**config.mk**
```make
export PLATFORM = asap7
export DESIGN_NAME = aes_byte_seq_ctrl
export DESIGN_NICKNAME = d
export VERILOG_FILES = /design/src/rtl/aes_ctrl_pkg.sv /design/src/rtl/aes_rcon_gen.sv /design/src/rtl/aes_byte_seq_ctrl.sv
export SDC_FILE = /design/constraint.sdc
export NUM_CORES = 1
export LEC_CHECK = 0
export BUFFER_PORTS_ARGS = -buffer_cell BUFx4_ASAP7_75t_R
export CAP_MARGIN = 10
export CELL_PAD_IN_SITES_DETAIL_PLACEMENT = 0
export CELL_PAD_IN_SITES_GLOBAL_PLACEMENT = 1
export CORE_ASPECT_RATIO = 0.9
export CORE_MARGIN = 3
export CORE_UTILIZATION = 39
export CORNER = BC
export CTS_CLUSTER_DIAMETER = 20
export DETAILED_ROUTE_END_ITERATION = 12
export PLACE_DENSITY = 0.8
export SYNTH_ARGS = -nofsm -noshare
export SYNTH_HDL_FRONTEND = slang
export SYNTH_SLANG_ARGS = --single-unit
```
**constraint.sdc**
```tcl
# times in ps, capacitances in fF
create_clock -name clk -period 260 [get_ports clk]
set_input_delay 0 -clock clk [delete_from_list [all_inputs] [get_ports clk]]
set_output_delay 0 -clock clk [all_outputs]
set_load 1 [all_outputs]
```
**src/rtl/aes_ctrl_pkg.sv**
```systemverilog
`default_nettype none
// ============================================================================
//  Module      : aes_ctrl_pkg
//  Description : Shared constants for the byte-serial AES-128 sequencer:
//                FSM state codes, mux select codes, size defaults and the
//                round-constant xtime helper.
//  Revision    : 1.0 - initial release
// ============================================================================
package aes_ctrl_pkg;

  // Block geometry defaults for AES-128
  localparam int NB_DEFAULT = 16;
  localparam int NR_DEFAULT = 10;

  // Controller states (explicit 2-bit encoding)
  localparam logic [1:0] ST_IDLE  = 2'd0;
  localparam logic [1:0] ST_LOAD  = 2'd1;
  localparam logic [1:0] ST_ROUND = 2'd2;
  localparam logic [1:0] ST_OUT   = 2'd3;

  // 4:1 state-path mux selects
  localparam logic [1:0] SEL_LOAD  = 2'b00;  // in ^ key
  localparam logic [1:0] SEL_MIX   = 2'b01;  // sbox -> mixcol -> ^ key
  localparam logic [1:0] SEL_FINAL = 2'b10;  // sbox -> ^ key (last round)
  localparam logic [1:0] SEL_HOLD  = 2'b11;

  // Key-path selects
  localparam logic [1:0] KSEL_EXT  = 2'b00;  // external key byte
  localparam logic [1:0] KSEL_ROT  = 2'b01;  // sbox(rotword) ^ rcon ^ key
  localparam logic [1:0] KSEL_XOR  = 2'b10;  // previous word ^ key
  localparam logic [1:0] KSEL_HOLD = 2'b11;

  localparam logic [7:0] RCON_INIT = 8'h01;

  // GF(2^8) multiply-by-two used to step the round constant
  function automatic logic [7:0] xtime(input logic [7:0] b);
    return {b[6:0], 1'b0} ^ (b[7] ? 8'h1B : 8'h00);
  endfunction

endpackage
`default_nettype wire

```
**src/rtl/aes_rcon_gen.sv**
```systemverilog
`default_nettype none
// ============================================================================
//  Module      : aes_rcon_gen
//  Description : Round-constant register. Starts at 01 and advances by
//                xtime on request; clr returns it to 01 for the next block.
//  Revision    : 1.0 - initial release
// ============================================================================
module aes_rcon_gen
  import aes_ctrl_pkg::*;
(
  input  logic       clk,
  input  logic       rst_n,
  input  logic       clr,
  input  logic       adv,
  output logic [7:0] rcon
);

  logic [7:0] rcon_q;

  // Round-constant register: clear wins over advance
  always_ff @(posedge clk) begin
    if (!rst_n) begin
      rcon_q <= RCON_INIT;
    end else if (clr) begin
      rcon_q <= RCON_INIT;
    end else if (adv) begin
      rcon_q <= xtime(rcon_q);
    end
  end

  assign rcon = rcon_q;

endmodule
`default_nettype wire

```
**src/rtl/aes_byte_seq_ctrl.sv**
```systemverilog
`default_nettype none
// ============================================================================
//  Module      : aes_byte_seq_ctrl
//  Description : Sequencer for the 8-bit byte-serial AES-128 datapath.
//                Steps one byte per clock through LOAD, ROUND and OUT,
//                driving mux selects, register enables and the round
//                constant, and handling the byte-stream handshakes.
//  Revision    : 1.0 - initial release
// ============================================================================
module aes_byte_seq_ctrl
  import aes_ctrl_pkg::*;
#(
  parameter int NR = NR_DEFAULT,
  parameter int NB = NB_DEFAULT
) (
  input  logic       clk,
  input  logic       rst_n,
  input  logic       start,
  output logic       busy,
  input  logic       in_valid,
  output logic       in_ready,
  output logic       in_sel,
  output logic [1:0] data_sel,
  output logic [1:0] key_sel,
  output logic       state_en,
  output logic       key_en,
  output logic [7:0] rcon,
  output logic [3:0] byte_idx,
  output logic [3:0] round_idx,
  output logic       out_valid,
  input  logic       out_ready,
  output logic       done
);

  localparam logic [3:0] LAST_BYTE  = 4'(NB - 1);
  localparam logic [3:0] LAST_ROUND = 4'(NR);

  logic [1:0] state;
  logic [3:0] byte_cnt;
  logic [3:0] round_cnt;

  logic last_byte;
  logic final_round;
  logic round_wrap;
  logic out_last_hs;
  logic rcon_adv;

  assign last_byte   = (byte_cnt == LAST_BYTE);
  assign final_round = (round_cnt == LAST_ROUND);
  assign round_wrap  = (state == ST_ROUND) && last_byte;
  assign out_last_hs = (state == ST_OUT) && out_ready && last_byte;
  // The last round's wrap leaves rcon alone; it is cleared when the block ends
  assign rcon_adv    = round_wrap && !final_round;

  // State, byte and round counters
  always_ff @(posedge clk) begin
    if (!rst_n) begin
      state     <= ST_IDLE;
      byte_cnt  <= 4'd0;
      round_cnt <= 4'd0;
    end else begin
      case (state)
        ST_IDLE: begin
          byte_cnt  <= 4'd0;
          round_cnt <= 4'd0;
          if (start) state <= ST_LOAD;
        end
        ST_LOAD: begin
          if (in_valid) begin
            if (last_byte) begin
              byte_cnt  <= 4'd0;
              round_cnt <= 4'd1;
              state     <= ST_ROUND;
            end else begin
              byte_cnt <= byte_cnt + 4'd1;
            end
          end
        end
        ST_ROUND: begin
          if (last_byte) begin
            byte_cnt <= 4'd0;
            if (final_round) state <= ST_OUT;
            else             round_cnt <= round_cnt + 4'd1;
          end else begin
            byte_cnt <= byte_cnt + 4'd1;
          end
        end
        ST_OUT: begin
          if (out_ready) begin
            if (last_byte) begin
              byte_cnt  <= 4'd0;
              round_cnt <= 4'd0;
              state     <= ST_IDLE;
            end else begin
              byte_cnt <= byte_cnt + 4'd1;
            end
          end
        end
        default: state <= ST_IDLE;
      endcase
    end
  end

  aes_rcon_gen u_rcon (
    .clk   (clk),
    .rst_n (rst_n),
    .clr   (out_last_hs),
    .adv   (rcon_adv),
    .rcon  (rcon)
  );

  // Output decode from state; only the enables and done see the handshake inputs
  always_comb begin
    busy      = 1'b0;
    in_ready  = 1'b0;
    in_sel    = 1'b0;
    data_sel  = SEL_HOLD;
    key_sel   = KSEL_HOLD;
    state_en  = 1'b0;
    key_en    = 1'b0;
    out_valid = 1'b0;
    done      = 1'b0;
    case (state)
      ST_LOAD: begin
        busy     = 1'b1;
        in_ready = 1'b1;
        in_sel   = 1'b1;
        data_sel = SEL_LOAD;
        key_sel  = KSEL_EXT;
        state_en = in_valid;
        key_en   = in_valid;
      end
      ST_ROUND: begin
        busy     = 1'b1;
        data_sel = final_round ? SEL_FINAL : SEL_MIX;
        key_sel  = (byte_cnt < 4'd4) ? KSEL_ROT : KSEL_XOR;
        state_en = 1'b1;
        key_en   = 1'b1;
      end
      ST_OUT: begin
        busy      = 1'b1;
        out_valid = 1'b1;
        state_en  = out_ready;
        done      = out_last_hs;
      end
      default: ;
    endcase
  end

  assign byte_idx  = byte_cnt;
  assign round_idx = round_cnt;

endmodule
`default_nettype wire

```
==> results of run 1 <==
## power by group
group	switching (µW)	leakage (µW)	total, µW	internal (µW)
Sequential	2.35	0.00292	108	106
Clock	35.5	0.000217	60.4	24.9
Combinational	15.7	0.00974	35.8	20.1
## stage by stage
step / area, µm² / power, µW
global route: 19.0 / 210
global placement: 18.5 / 148
floorplan: 14.8 / 135
detailed placement: 18.5 / 148
CTS: 19.0 / 206
finish: 19.0 / 204
## layer usage
metal | vias to the layer above | share of wire (%) | GRT usage [%]
M6 | 0 | 0 | 0
M1 | 474 | - | -
M4 | 23 | 10 | 2.11
M3 | 47 | 50 | 6.37
M7 | - | 0 | 0
M2 | 575 | 34 | 5.33
M5 | 0 | 5.6 | 1.03
## cell usage in the layout, fill, tap and decap left out, types with 2 or more instances in the layout
cell type / synthesis / routed
AND2x2: 7 / 7
AND3x1: 6 / 6
AND4x1: 3 / 3
AND5x1: 2 / 2
AO21x1: 8 / 8
AOI21x1: 2 / 2
BUFx2: 3 / 6
BUFx4: 0 / 31
DFFHQNx1: 18 / 18
INVx1: 21 / 21
NAND2x1: 14 / 14
NOR2x1: 3 / 3
OA211x2: 10 / 10
OA21x2: 5 / 5
OAI21x1: 3 / 3
OR2x2: 2 / 2
OR3x1: 4 / 4
XNOR2x2: 2 / 2
XOR2x2: 3 / 3
## critical path: stages, from the launching register on
cell	delay, ps
DFFHQNx1	59
INVx1	28
NAND2x1	14
OR3x1	56
AND2x2	30
OAI21x1	9
## area by class of cell
type	count	area, µm²
sequential	18	5.25
fill	209	15.7
multi-input combinational	77	7.81
timing repair buffer	35	3.47
tap	40	1.17
clock buffer	4	0.335
inverter	22	1.01
## cells by family after synthesis
group           share of synthesized area, %
simple gates                            25.6
compound gates                          21.8
buf+inv                                 11.8
flops                                   35.4
xor+xnor                                5.41
## final timing paths
path | slack, ps | depth (start not counted) | from | end
setup reg to reg | 53 | 5 | state[1]$_SDFFE_PN0P_ | u_rcon.rcon[0]$_SDFFE_PP1P_
hold / removal | 11 | 4 | rst_n | state[1]$_SDFFE_PN0P_
hold reg to reg | 52 | 2 | round_idx[3]$_SDFFE_PN0P_ | round_idx[3]$_SDFFE_PN0P_
setup / recovery | 53 | 5 | state[1]$_SDFFE_PN0P_ | u_rcon.rcon[0]$_SDFFE_PP1P_
## state kept, by name (all words and copies together), names as in the netlist
| signal | count |
|---|---|
| u_rcon.rcon | 8 |
| round_idx | 4 |
| state | 2 |
| byte_idx | 4 |
==> impl_metrics.env, run 1 <==
export IMPL_outcome="finished, final reports clean"
export IMPL_fp_coreArea_um2=34.7
export IMPL_arrival_ps=232
export IMPL_grt_overflow_total=0
export IMPL_critical_path_class="reg -> reg"
export IMPL_route_m4_wl_um=36
export IMPL_synth_common_cells="INVx1, DFFHQNx1, NAND2x1"
export IMPL_seq_area_frac_synth_pct=35.4
export IMPL_fin_crit_sh_pct=79.7
export IMPL_setup_viol=0
export IMPL_setup_ws_ps=52.7
export IMPL_clock_path_buffers=2
export IMPL_yosysWarnings=1
export IMPL_synthFlopType="DFFHQNx1"
export IMPL_yosysMostFrequentCell="INVx1"
export IMPL_clock_latency_ps=34
export IMPL_die_w_um=12.5
export IMPL_wl_per_cell_um=1.84
export IMPL_hpwl_um=294
export IMPL_globalplace_congestion=0.495
export IMPL_drv_slew=0
export IMPL_drt_total_wl_um=360
export IMPL_crit_path_end_kind="register"
export IMPL_syn_nets=129
export IMPL_avgSynthCellArea_um2=0.119
export IMPL_fin_tns_setup_ps=0
export IMPL_async_flop_share_pct=0
export IMPL_io_buffers=31
export IMPL_crit_path_max_fanout=16
export IMPL_dieArea_um2=148
export IMPL_pin_count=32
export IMPL_drive_above_1_share_pct=44.2
export IMPL_track_usage_pct=3.04
export IMPL_clk_pin_slew_ps=25
export IMPL_die_h_um=11.8
export IMPL_hp_class="in -> reg"
export IMPL_start_util_pct=42.7
export IMPL_final_setup_skew_ps=2.61
export IMPL_numClockSinks=18
export IMPL_place_ws_ps=52.8
export IMPL_diodes=0
export IMPL_row_count=20
export IMPL_grt_pass1_vias=1116
export IMPL_area_growth_syn_to_layout_pct=28.5
export IMPL_worst_pin_slew_ps=93.2
export IMPL_htreeDepth=1
export IMPL_synthTopCellsByArea="DFFHQNx1, NAND2x1, OA211x2, INVx1, AO21x1"
export IMPL_cts_root_buf="BUFx2"
export IMPL_hold_viol_final=0
export IMPL_cts_tree="done"
export IMPL_utilization_pct=54.9
export IMPL_final_cells=196
export IMPL_synth_ff_latch_count=18
export IMPL_vias=1119
export IMPL_drt_m2_wl_um=122
export IMPL_cts_setup_buffers=0
export IMPL_synth_top_area_share_pct=35.4
export IMPL_wl_m3_um=180
export IMPL_leakagePower_uw=0.0129
export IMPL_required_ps=285
export IMPL_rsz0062_at_grt="false"
export IMPL_drtAntennaViolNets=0
export IMPL_max_slew_margin_pct=70.9
export IMPL_synth_top_cell_by_area="DFFHQNx1"
export IMPL_period_needed_ps=207
export IMPL_cts_hold_buffers_added=3
export IMPL_cts_resized=0
export IMPL_grt_max_degree=17
export IMPL_crit_path_start_kind="register"
export IMPL_cap_violations=0
export IMPL_synth_cell_type_count=24
export IMPL_firstDrtPassIters=2
export IMPL_vias_per_cell=5.71
export IMPL_nets=162
export IMPL_power_density_nw_per_um2=10700
export IMPL_drt_initial_drc_count=18
export IMPL_drc_errors=0
export IMPL_synthCells=124
export IMPL_max_freq_ghz=4.82
export IMPL_peakVddDrop_v=0.00317
export IMPL_fin_worst_hold_slack_ps=11.0
export IMPL_dp_cells=189
export IMPL_grt_first_pass_wirelength_um=559
export IMPL_cts_buffers=3
export IMPL_synth_cell_area_um2=14.8
Note: power is estimated with default switching activity, not from simulation.
==> inputs of run 2 (changes only) <==
--- a/config.mk
+++ b/config.mk
@@ -5,17 +5,18 @@
 export SDC_FILE = /design/constraint.sdc
 export NUM_CORES = 1
 export LEC_CHECK = 0
+export ABC_AREA = 1
 export BUFFER_PORTS_ARGS = -buffer_cell BUFx4_ASAP7_75t_R
 export CAP_MARGIN = 10
 export CELL_PAD_IN_SITES_DETAIL_PLACEMENT = 0
 export CELL_PAD_IN_SITES_GLOBAL_PLACEMENT = 1
 export CORE_ASPECT_RATIO = 0.9
 export CORE_MARGIN = 3
-export CORE_UTILIZATION = 39
+export CORE_UTILIZATION = 38
 export CORNER = BC
 export CTS_CLUSTER_DIAMETER = 20
 export DETAILED_ROUTE_END_ITERATION = 12
-export PLACE_DENSITY = 0.8
+export PLACE_DENSITY = 0.78
 export SYNTH_ARGS = -nofsm -noshare
 export SYNTH_HDL_FRONTEND = slang
 export SYNTH_SLANG_ARGS = --single-unit
==> constraint.sdc (replaced) <==
# times in ps, capacitances in fF
create_clock -name clk -period 170 [get_ports clk]
set_input_delay 0 -clock clk [delete_from_list [all_inputs] [get_ports clk]]
set_output_delay 0 -clock clk [all_outputs]
set_load 1 [all_outputs]
==> impl_metrics.env, run 2 <==
export IMPL_setup_viol=1
export IMPL_cts_buffers=3
export IMPL_avgSynthCellArea_um2=0.126
export IMPL_start_util_pct=40.6
export IMPL_outcome="finished, violations left"
export IMPL_period_needed_ps=170
export IMPL_power_density_nw_per_um2=33800
export IMPL_synth_top_area_share_pct=28.6
export IMPL_track_usage_pct=3.08
export IMPL_arrival_ps=170
export IMPL_critPathMostFrequentCell="BUFx6f"
export IMPL_async_flop_share_pct=0
export IMPL_leakagePower_uw=0.0195
export IMPL_die_w_um=13.3
export IMPL_cts_tree="done"
export IMPL_cap_violations=0
export IMPL_max_freq_ghz=5.87
export IMPL_io_buffers=31
export IMPL_synth_ff_latch_count=18
export IMPL_drt_initial_drc_count=15
export IMPL_synth_top_cell_by_area="DFFHQNx1"
export IMPL_htreeDepth=1
export IMPL_critPathMaxStageDelay_ps=47
export IMPL_layout_common_cells="BUFx4, BUFx3, INVx1"
export IMPL_wl_per_cell_um=1.63
export IMPL_drt_total_wl_um=424
export IMPL_hpwl_um=354
export IMPL_seq_area_frac_synth_pct=28.6
export IMPL_drv_slew=0
export IMPL_synth_cell_area_um2=18.4
export IMPL_route_m4_wl_um=54
export IMPL_final_setup_skew_ps=2.17
export IMPL_grt_max_degree=11
export IMPL_drive_above_1_share_pct=50.0
export IMPL_synthFlopType="DFFHQNx1"
export IMPL_yosysWarnings=1
export IMPL_path_delay_family="buffers and inverters"
export IMPL_layout_commonest_cell="BUFx4"
export IMPL_grt_first_pass_wirelength_um=682
export IMPL_synthCells=146
export IMPL_worst_pin_slew_ps=53.5
export IMPL_required_ps=170
export IMPL_fin_worst_hold_slack_ps=7.72
export IMPL_crit_path_end_kind="output port"
export IMPL_syn_nets=151
export IMPL_setup_ws_ps=-0.310
export IMPL_final_cells=260
export IMPL_synthTopCellsByArea="DFFHQNx1, AOI21x1, NAND2x1, OAI21x1, NOR2x1"
export IMPL_fin_crit_sh_pct=100
export IMPL_crit_path_start_kind="register"
export IMPL_nets=220
export IMPL_clock_latency_ps=33
export IMPL_path_cells="BUFx3, NOR2x2, BUFx6f, BUFx6f, AO21x1, BUFx4f"
export IMPL_grt_overflow_total=0
export IMPL_dp_cells=234
export IMPL_diodes=0
export IMPL_globalplace_congestion=0.516
export IMPL_cts_root_buf="BUFx2"
export IMPL_pin_count=32
export IMPL_firstDrtPassIters=2
export IMPL_synth_common_cells="INVx1, DFFHQNx1, NAND2x1"
export IMPL_critical_path_class="reg -> out"
export IMPL_wl_m3_um=208
export IMPL_crit_slowest_cell="DFFHQNx1"
export IMPL_max_slew_margin_pct=83.3
export IMPL_vias=1388
export IMPL_clock_path_buffers=2
export IMPL_dieArea_um2=168
export IMPL_area_growth_syn_to_layout_pct=46.2
export IMPL_die_h_um=12.6
export IMPL_hp_class="in -> reg"
export IMPL_grt_pass1_vias=1413
export IMPL_violations="setup timing"
export IMPL_row_count=23
export IMPL_clk_pin_slew_ps=23
export IMPL_fp_coreArea_um2=45.3
export IMPL_hold_viol_final=0
export IMPL_numClockSinks=18
export IMPL_drc_errors=0
export IMPL_yosysMostFrequentCell="INVx1"
export IMPL_critPathBufInv=4
export IMPL_peakVddDrop_v=0.00871
export IMPL_drt_m2_wl_um=147
export IMPL_largest_reg_flops=8
export IMPL_vias_per_cell=5.34
export IMPL_drtAntennaViolNets=0
export IMPL_synth_cell_type_count=23
export IMPL_crit_path_max_fanout=3
export IMPL_rsz0062_at_grt="true"
## run 2: power by group
part,internal (µW),switching [µW]
clock,38.1,51.8
sequential,190,15.4
combinational,315,297
## run 2: routing by layer
layer,vias to the layer above,part of all wire [%],global-route usage (%)
M1,592,-,-
M2,724,35,5.78
M3,54,49,6.09
M4,18,13,2.39
M5,0,3.1,0.754
M6,0,0,0
M7,-,0,0
## run 2: final cells by class
class / instances / area [µm²]
Clock buffer: 4 / 0.335
Fill cell: 247 / 18.4
Inverter: 28 / 1.43
Multi-Input combinational cell: 96 / 11.4
Sequential cell: 18 / 5.25
Tap cell: 46 / 1.34
Timing Repair Buffer: 68 / 7.13
## run 2: timing repair
action | CTS | global route
gates resized for setup | 14 | 11
setup endpoints to repair | 7 | 21
setup buffers | 9 | 10
hold buffers | 2 | 0
cloned | 1 | 0
pin swaps | 4 | 8
hold endpoints to repair | 12 | 0
## run 2: worst register-to-register path: cells and delay by family, from the launching register on
family	cells	stage delay (ps)
buffers and inverters	4	69
AND/OR/NAND/NOR	3	34
AO/OA/AOI/OAI	1	10
flip-flops	1	47
## run 2: through the flow
step / area, µm² / setup TNS, ps / setup WS, ps / power, µW / utilization, %
CTS: 25.5 / -0.272 / -0.153 / 861 / 56.3
floorplan: 18.4 / 0 / 1.67 / 542 / -
global placement: 23.6 / 0 / 9.46 / 695 / 52.0
detailed placement: 23.6 / 0 / 8.44 / 699 / 52.0
finish: 26.9 / -0.310 / -0.310 / 907 / 59.3
global route: 26.9 / -58.2 / -7.92 / 944 / 59.3
## run 2: cells by family (layout without fill, tap and decap cells)
group / Yosys count / in the layout / share of synthesized area (%)
xor gates and xnor gates: 3 / 3 / 2.62
buffers and inverters: 32 / 100 / 11.7
AOI/OAI and AO/OA: 38 / 38 / 24.2
DFF: 18 / 18 / 28.6
and+or+nand+nor: 55 / 55 / 32.9
## run 2: final timing paths
kind                                    start                           to  slack, ps  cells after the start
setup / recovery        state[1]$_SDFFE_PN0P_                   key_sel[0]       -0.3                      6
hold / removal                          rst_n     byte_idx[0]$_SDFFE_PN0P_          8                      4
hold reg to reg   u_rcon.rcon[1]$_SDFFE_PP0P_  u_rcon.rcon[1]$_SDFFE_PP0P_         37                      1
setup reg to reg        state[1]$_SDFFE_PN0P_  u_rcon.rcon[7]$_SDFFE_PP0P_        0.4                      8
